**src/rtl/virtio_avail_notify_tracker.sv**
```systemverilog
// Virtqueue front end: records queue-notify doorbells, fetches each notified
// queue's avail ring idx field and publishes per-queue "ring available" flags.
module virtio_avail_notify_tracker #(
   parameter int unsigned NUM_QUEUES = 3,
   parameter int unsigned ADDR_W     = 64
) (
   input  logic                         clk,
   input  logic                         csr_rst,
   input  logic [NUM_QUEUES-1:0]        queue_enable,
   input  logic [NUM_QUEUES*ADDR_W-1:0] avail_base,
   input  logic                         notify_valid,
   input  logic [1:0]                   notify_queue,
   output logic                         rd_req_valid,
   input  logic                         rd_req_ready,
   output logic [ADDR_W-1:0]            rd_req_addr,
   input  logic                         rd_resp_valid,
   input  logic [15:0]                  rd_resp_data,
   input  logic [NUM_QUEUES-1:0]        ring_available_clr,
   output logic [NUM_QUEUES-1:0]        queue_notify_pending,
   output logic [NUM_QUEUES-1:0]        ring_available_pending,
   output logic [NUM_QUEUES*16-1:0]     next_avail_idx,
   output logic                         busy
);

   localparam int unsigned QW    = 2;
   localparam int unsigned IDX_W = 16;

   typedef enum logic [1:0] {IDLE, REQ, WAIT} state_t;

   state_t                 state;
   logic [QW-1:0]          cur_q;
   logic [QW-1:0]          rr_ptr;
   logic [QW-1:0]          rr_next;
   logic [NUM_QUEUES-1:0]  notify_set;
   logic [NUM_QUEUES-1:0]  notify_clr;
   logic [NUM_QUEUES-1:0]  avail_set;
   logic                   pick_valid;
   logic [QW-1:0]          pick_q;
   logic [ADDR_W-1:0]      pick_addr;
   logic [QW-1:0]          cand_q;
   logic [IDX_W-1:0]       cur_idx;

   // Doorbell decode: only in-range, enabled queues record a notify
   always_comb begin
      notify_set = '0;
      for (int q = 0; q < int'(NUM_QUEUES); q++) begin
         if (notify_valid && notify_queue == QW'(q) && queue_enable[q])
            notify_set[q] = 1'b1;
      end
   end

   // Round-robin pick of the next pending queue, starting at rr_ptr
   always_comb begin
      pick_valid = 1'b0;
      pick_q     = '0;
      pick_addr  = '0;
      cand_q     = '0;
      for (int i = 0; i < int'(NUM_QUEUES); i++) begin
         cand_q = QW'((int'(rr_ptr) + i) % int'(NUM_QUEUES));
         for (int q = 0; q < int'(NUM_QUEUES); q++) begin
            if (!pick_valid && cand_q == QW'(q) && queue_notify_pending[q]) begin
               pick_valid = 1'b1;
               pick_q     = QW'(q);
               pick_addr  = avail_base[q*ADDR_W +: ADDR_W] + ADDR_W'(2);
            end
         end
      end
   end

   // Current-queue index lookup and per-queue set/clear strobes
   always_comb begin
      cur_idx    = '0;
      notify_clr = '0;
      avail_set  = '0;
      for (int q = 0; q < int'(NUM_QUEUES); q++) begin
         if (cur_q == QW'(q)) begin
            cur_idx = next_avail_idx[q*IDX_W +: IDX_W];
            if (state == REQ && rd_req_ready)
               notify_clr[q] = 1'b1;
         end
      end
      for (int q = 0; q < int'(NUM_QUEUES); q++) begin
         if (cur_q == QW'(q) && state == WAIT && rd_resp_valid && rd_resp_data != cur_idx)
            avail_set[q] = 1'b1;
      end
      rr_next = (cur_q == QW'(NUM_QUEUES - 1)) ? '0 : cur_q + QW'(1);
   end

   // Pending flags, index store and the IDLE/REQ/WAIT fetch sequencer
   always_ff @(posedge clk) begin
      if (csr_rst) begin
         state                  <= IDLE;
         cur_q                  <= '0;
         rr_ptr                 <= '0;
         rd_req_valid           <= 1'b0;
         rd_req_addr            <= '0;
         queue_notify_pending   <= '0;
         ring_available_pending <= '0;
         next_avail_idx         <= '0;
         busy                   <= 1'b0;
      end else begin
         queue_notify_pending   <= (queue_notify_pending & ~notify_clr) | notify_set;
         ring_available_pending <= (ring_available_pending & ~ring_available_clr) | avail_set;
         for (int q = 0; q < int'(NUM_QUEUES); q++) begin
            if (avail_set[q])
               next_avail_idx[q*IDX_W +: IDX_W] <= rd_resp_data;
         end
         case (state)
            IDLE: begin
               if (pick_valid) begin
                  cur_q        <= pick_q;
                  rd_req_addr  <= pick_addr;
                  rd_req_valid <= 1'b1;
                  busy         <= 1'b1;
                  state        <= REQ;
               end
            end
            REQ: begin
               if (rd_req_ready) begin
                  rd_req_valid <= 1'b0;
                  state        <= WAIT;
               end
            end
            WAIT: begin
               if (rd_resp_valid) begin
                  rr_ptr <= rr_next;
                  busy   <= 1'b0;
                  state  <= IDLE;
               end
            end
            default: begin
               rd_req_valid <= 1'b0;
               busy         <= 1'b0;
               state        <= IDLE;
            end
         endcase
      end
   end

endmodule

```
**config.mk**
```make
export PLATFORM = asap7
export DESIGN_NAME = virtio_avail_notify_tracker
export DESIGN_NICKNAME = d
export VERILOG_FILES = /design/src/rtl/virtio_avail_notify_tracker.sv
export SDC_FILE = /design/constraint.sdc
export NUM_CORES = 1
export LEC_CHECK = 0
export BUFFER_PORTS_ARGS = -buffer_cell BUFx2_ASAP7_75t_R
export CAP_MARGIN = 0
export CORE_ASPECT_RATIO = 2
export CORE_MARGIN = 1
export CORE_UTILIZATION = 40
export CORNER = TC
export DETAILED_ROUTE_END_ITERATION = 12
export MAX_ROUTING_LAYER = M5
export PLACE_DENSITY = 0.7
export SLEW_MARGIN = 20
export SYNTH_ARGS = -nofsm -noshare
export SYNTH_HDL_FRONTEND = slang
export SYNTH_SLANG_ARGS = --single-unit
```
**constraint.sdc**
```tcl
# times in ps, capacitances in fF
create_clock -name clk -period 600 [get_ports clk]
set_input_delay 60 -clock clk [delete_from_list [all_inputs] [get_ports clk]]
set_output_delay 60 -clock clk [all_outputs]
set_load 10 [all_outputs]
```
==> results.cfg, run 1 <==
[die]
std_cell_rows = 105
ios = 341
die_w_um = 16.24
die_area_um2 = 494.7
start_util = 0.4027
dieHeight_um = 30.47
coreArea_um2 = 402.6

[clock_network]
clockBufferDepth = 2
cts_htree_levels = 4
clock-sinks = 126
cts_setup_buffers = 0
path_clk_slew_ps = 14
cts_tree = built
cts_hold_buf = 0
cts_made_buffers = 17
cts_root_buf = BUFx8
ctsResizeCount = 0
insertion_delay_ps = 79

[final_layout]
syn2layout_area_growth_pct = 21.82
finalNetCount = 1775
drive_above_1_share = 0.4888
diodes = 0

[yosys]
ys_ff_latch = 126
synth.top_cell.area_share = 0.2266
synthCells = 1255
netlist_area_um2 = 162.1
yosys-top-cells-area = DFFHQNx1, XNOR2x2, AND3x1
yosys_warnings = 1
synth.net_count = 1476
yosysUniqueCellTypes = 35
synth_area_leader_cell = DFFHQNx1
yosysSeqAreaShare = 0.2266
avgSynthCellArea_um2 = 0.1292

[grt]
grt_max_degree = 88
grt_pass1_vias = 13128
grt_pass1_wl_mm = 7.803
grt_usage = 0.1711
globalRouteOverflowTotal = 0

[place]
dpl_worst_slack_ps = 135.9
gp_congestion = 0.7154
port_buffers = 340
dp_hpwl_mm = 4.582

[route]
drc = 0
wl_m2_mm = 1.646
wl_mm = 5.487
wl_m3_mm = 2.849
m4_length_um = 509
avgViaCountPerCell = 7.756
top_layer_used = M5
drt_iter0_drc = 330
drt_pre_antenna_iters = 5
vias = 13783
wl_per_cell_um = 3.088
ant_nets = 0

[sta]
final.setup.tns_ps = 0
hold_viol = 0
skew_ps = 6.193
max_freq_mhz = 2085
fin_crit_sh = 0.7995
fin_crit_ps = 479.7
drv_slew = 0
rsz0062_at_grt = no
setup_viol = 0
final.setup.worst_slack_ps = 120.3
tightest_slew_ps = 231.3
relSlewSlack = 0.2771

[min_path]
holdCritPathClass = input port to flip-flop

[setup_path]
cpMaxStageDelayCell = DFFHQNx1
worstSetupPathType = flip-flop to flip-flop
worstPathCellList = BUFx3 > NAND2x1 > OA211x2 > AO21x1 > XNOR2x2 > AND4x1 > AND5x1 > AOI21x1 > BUFx6f > AOI221x1
arrival_ps = 535
required_ps = 655
critPathMaxFanout = 40
endpoint_kind = flip-flop
crit_path_max_incr_delay_ps = 83
critPathLaunchType = flip-flop

[power]
leakage_nw = 175.4
p_per_area_nw_per_um2 = 4672
peakVddDrop_uv = 2393

[job]
maxCapViolCount = 0

[status]
status = finished clean
## synthesized netlist by cell type, drive strengths merged
library cell and number:
INV 137, AND5 39, AND3 118, NAND2 39, AOI21 40, NOR2 58
OA222 39, XNOR2 152, OAI22 11, AOI221 48, OA211 36, OR2 15
OR3 8, AOI22 15, MAJ 1, OR5 1, AND2 56, XOR2 49
AO22 2, AO222 1, NAND3 3, OA22 11, BUF 72, AO21 57
OA21 15, AND4 92, DFFHQN 126, AOI211 10, AO221 4
## registers in the layout, summed over array words and instances (netlist names)
signal and flops:
state 2, rd_req_addr 64, rr_ptr 2, next_avail_idx 48
cur_q 2, rd_req_valid 1, ring_available_pending 3, queue_notify_pending 3
busy 1
## final cells by class
class                           count  area, um^2
Sequential cell                   126       36.74
Fill cell                        2068       205.1
Clock buffer                       24       7.669
Timing Repair Buffer              352       26.04
Tap cell                          210       6.124
Inverter                          137       5.992
Multi-Input combinational cell    920       113.7
Clock inverter                      8       1.283
## cells by family (layout without fill, tap and decap cells)
kind of cell | after synthesis | after routing | share of synthesized area
AOI/OAI and AO/OA | 289 | 289 | 0.2478
xor gates and xnor gates | 201 | 201 | 0.1992
DFF | 126 | 126 | 0.2266
buffers and inverters | 209 | 521 | 0.07239
and+or+nand+nor | 429 | 429 | 0.2532
adders and majority gates | 1 | 1 | 0.0008094
## metal layers
metal / track usage / vias up
M1: - / 5192
M2: 0.2320 / 7369
M3: 0.2893 / 1016
M4: 0.03960 / 206
M5: 0.07688 / 0
M6: - / 0
M7: - / -
## path summary, 6_finish.rpt
path / from / to / slack [ps] / cells past startpoint
min reg2reg: rd_req_addr[43] / rd_req_addr[43] / 58 / 1
max: cur_q[1] / next_avail_idx[42] / 120 / 10
max reg2reg: cur_q[1] / next_avail_idx[42] / 120 / 10
min: ring_available_clr[0] / ring_available_pending[0] / 6 / 3
## power breakdown
| group | total [mW] | leakage (nW) | internal [mW] | switching [mW] |
|---|---|---|---|---|
| registers | 0.279 | 27.8 | 0.270 | 0.00838 |
| clock network | 0.423 | 13.3 | 0.284 | 0.139 |
| logic | 0.221 | 134 | 0.0896 | 0.131 |
## stage by stage
step	power [mW]	std cells	util	hold WS, ps	area, um^2
floorplan	0.4331	1255	-	56.35	162.1
global placement	0.5056	1745	0.4683	58.41	188.5
detailed placement	0.5065	1745	0.4683	57.86	188.5
CTS	0.9266	1777	0.4905	2.317	197.5
global route	0.9428	1777	0.4905	1.748	197.5
finish	0.9228	1777	0.4905	6.473	197.5
## cell usage in the layout, fill, tap and decap left out, types with 36 or more instances in the layout
master,count
AND3x1,118
NOR2x1,58
DFFHQNx1,126
OA222x2,39
AOI221x1,48
XNOR2x2,151
XOR2x2,46
OA211x2,36
NAND2x1,39
AND4x1,85
BUFx2,339
AO21x1,57
INVx1,137
AND2x2,56
AOI21x1,40
## critical path: cells and delay by family (launching register included)
family | cells | cell delay (ps)
flops | 1 | 83
simple gates | 3 | 99
buf+inv | 2 | 92
xor+xnor | 1 | 29
compound gates | 4 | 133
(Power assumes the default switching activity.)
==> run 2: changes to the inputs <==
==> constraint.sdc (replaced) <==
# times in ps, capacitances in fF
create_clock -name clk -period 490 [get_ports clk]
set_input_delay 49 -clock clk [delete_from_list [all_inputs] [get_ports clk]]
set_output_delay 49 -clock clk [all_outputs]
set_load 10 [all_outputs]
==> results.cfg, run 2 (synthesized netlist as in run 1, its figures left out) <==
[status]
status = finished clean

[clock_network]
ctsResizeCount = 0
cts_hold_buf = 4
clockBufferDepth = 2
cts_tree = built
insertion_delay_ps = 80
cts_made_buffers = 17
cts_root_buf = BUFx8
path_clk_slew_ps = 14
cts_setup_buffers = 0
cts_htree_levels = 4
clock-sinks = 126

[grt]
grt_pass1_vias = 13530
grt_usage = 0.1729
globalRouteOverflowTotal = 0
grt_max_degree = 92
grt_pass1_wl_mm = 7.933

[die]
coreArea_um2 = 402.6
die_w_um = 16.24
start_util = 0.4027
die_area_um2 = 494.7
dieHeight_um = 30.47
std_cell_rows = 105
ios = 341

[route]
wl_per_cell_um = 3.106
wl_mm = 5.551
drc = 0
wl_m2_mm = 1.680
drt_pre_antenna_iters = 4
avgViaCountPerCell = 7.875
ant_nets = 0
wl_m3_mm = 2.843
drt_iter0_drc = 262
m4_length_um = 483
vias = 14073

[final_layout]
diodes = 0
drive_above_1_share = 0.4921
largest_reg_flops = 64
final_common_cell = BUFx2
top_register = rd_req_addr
multi_input_area_um2 = 113.7
syn2layout_area_growth_pct = 22.23
area.sequential_um2 = 36.74
layout_common_cells = BUFx2, XNOR2x2, INVx1, DFFHQNx1, AND3x1
fillers = 2165
reg_top3 = rd_req_addr: 64 flops, next_avail_idx: 48 flops
finalNetCount = 1786

[place]
gp_congestion = 0.7192
port_buffers = 340
dp_hpwl_mm = 4.629

[sta]
relSlewSlack = 0.3367
hold_viol = 0
drv_slew = 0
rsz0062_at_grt = no
whs_ps = 7.248
fin_crit_sh = 0.9093
fin_crit_ps = 445.6
tightest_slew_ps = 212.2
skew_ps = 6.818
final.setup.tns_ps = 0
max_freq_mhz = 2244
setup_viol = 0

[setup_path]
critPathLaunchType = flip-flop
worstSetupPathType = flip-flop to flip-flop
r2r-end = next_avail_idx[35]
arrival_ps = 503
endpoint_kind = flip-flop
rr_startpoint = cur_q[1]
r2r_cells = 10
critPathMaxFanout = 48
required_ps = 548
ff2ff_setup_slack_ps = 44

[power]
leakage_nw = 177.0
peakVddDrop_uv = 3036
p_per_area_nw_per_um2 = 5620

[min_path]
hold_path_end = next_avail_idx[6]
min_delay_path_depth = 3
holdCritPathClass = input port to flip-flop
hp-start = rd_resp_data[6]

[job]
maxCapViolCount = 0
[run 2: cell count changes in the layout (fill, tap and decap cells not counted)]
| cell | delta |
|---|---|
| CKINVDCx6p67 | -1 |
| INVx6 | -1 |
| BUFx3 | +6 |
| BUFx10 | +1 |
| BUFx2 | +4 |
| BUFx4f | +1 |
[run 2: how the worst max path moves through the flow]
stage,startpoint,endpoint,slack (ps),cells past startpoint
2_1_floorplan,next_avail_idx[47],next_avail_idx[0],100,10
3_3_place_gp,avail_base[68],rd_req_addr[51],49,9
3_5_place_dp,avail_base[68],rd_req_addr[51],46,9
4_1_cts,cur_q[1],next_avail_idx[3],50,10
5_1_grt,cur_q[1],next_avail_idx[35],33,10
6_report,cur_q[1],next_avail_idx[35],44,10
[run 2: routing by layer]
layer | global-route usage | vias up | share of wire
M6 | - | 0 | 0
M1 | - | 5213 | -
M4 | 0.03109 | 215 | 0.087
M7 | - | - | 0
M2 | 0.2368 | 7580 | 0.30
M3 | 0.2883 | 1065 | 0.51
M5 | 0.08922 | 0 | 0.098
[run 2: metrics by stage]
step,instance area [um^2],instances,setup slack [ps],util,power [mW]
floorplan,162.1,1255,100.2,-,0.5304
global placement,189.1,1751,49.14,0.4696,0.6198
detailed placement,189.1,1751,46.43,0.4696,0.6210
CTS,197.7,1786,49.79,0.4911,1.115
global route,198.2,1787,33.12,0.4922,1.135
finish,198.2,1787,44.44,0.4922,1.114
[run 2: power breakdown]
group | internal (mW) | switching, mW | leakage, nW
Clock | 0.336 | 0.163 | 12.7
Combinational | 0.111 | 0.161 | 136
Sequential | 0.331 | 0.0108 | 27.8
Total | 0.779 | 0.335 | 177
[run 2: final cells by class]
cell class              count  share of cell area
well taps                 210             0.03090
clock inverters             6            0.004120
repair buffers            363              0.1377
clock buffers              25             0.03811
inverters                 137             0.03024
flip-flops and latches    126              0.1854
multi-input cells         920              0.5735
[run 2: worst max-delay path: stages, from the launching register on]
cell and delay, ps:
DFFHQNx1 71, BUFx3 44, NAND2x1 13, OA211x2 36, AO21x1 24, XNOR2x2 29
AND4x1 33, AND5x1 57, AOI21x1 20, BUFx6f 38, AOI221x1 29
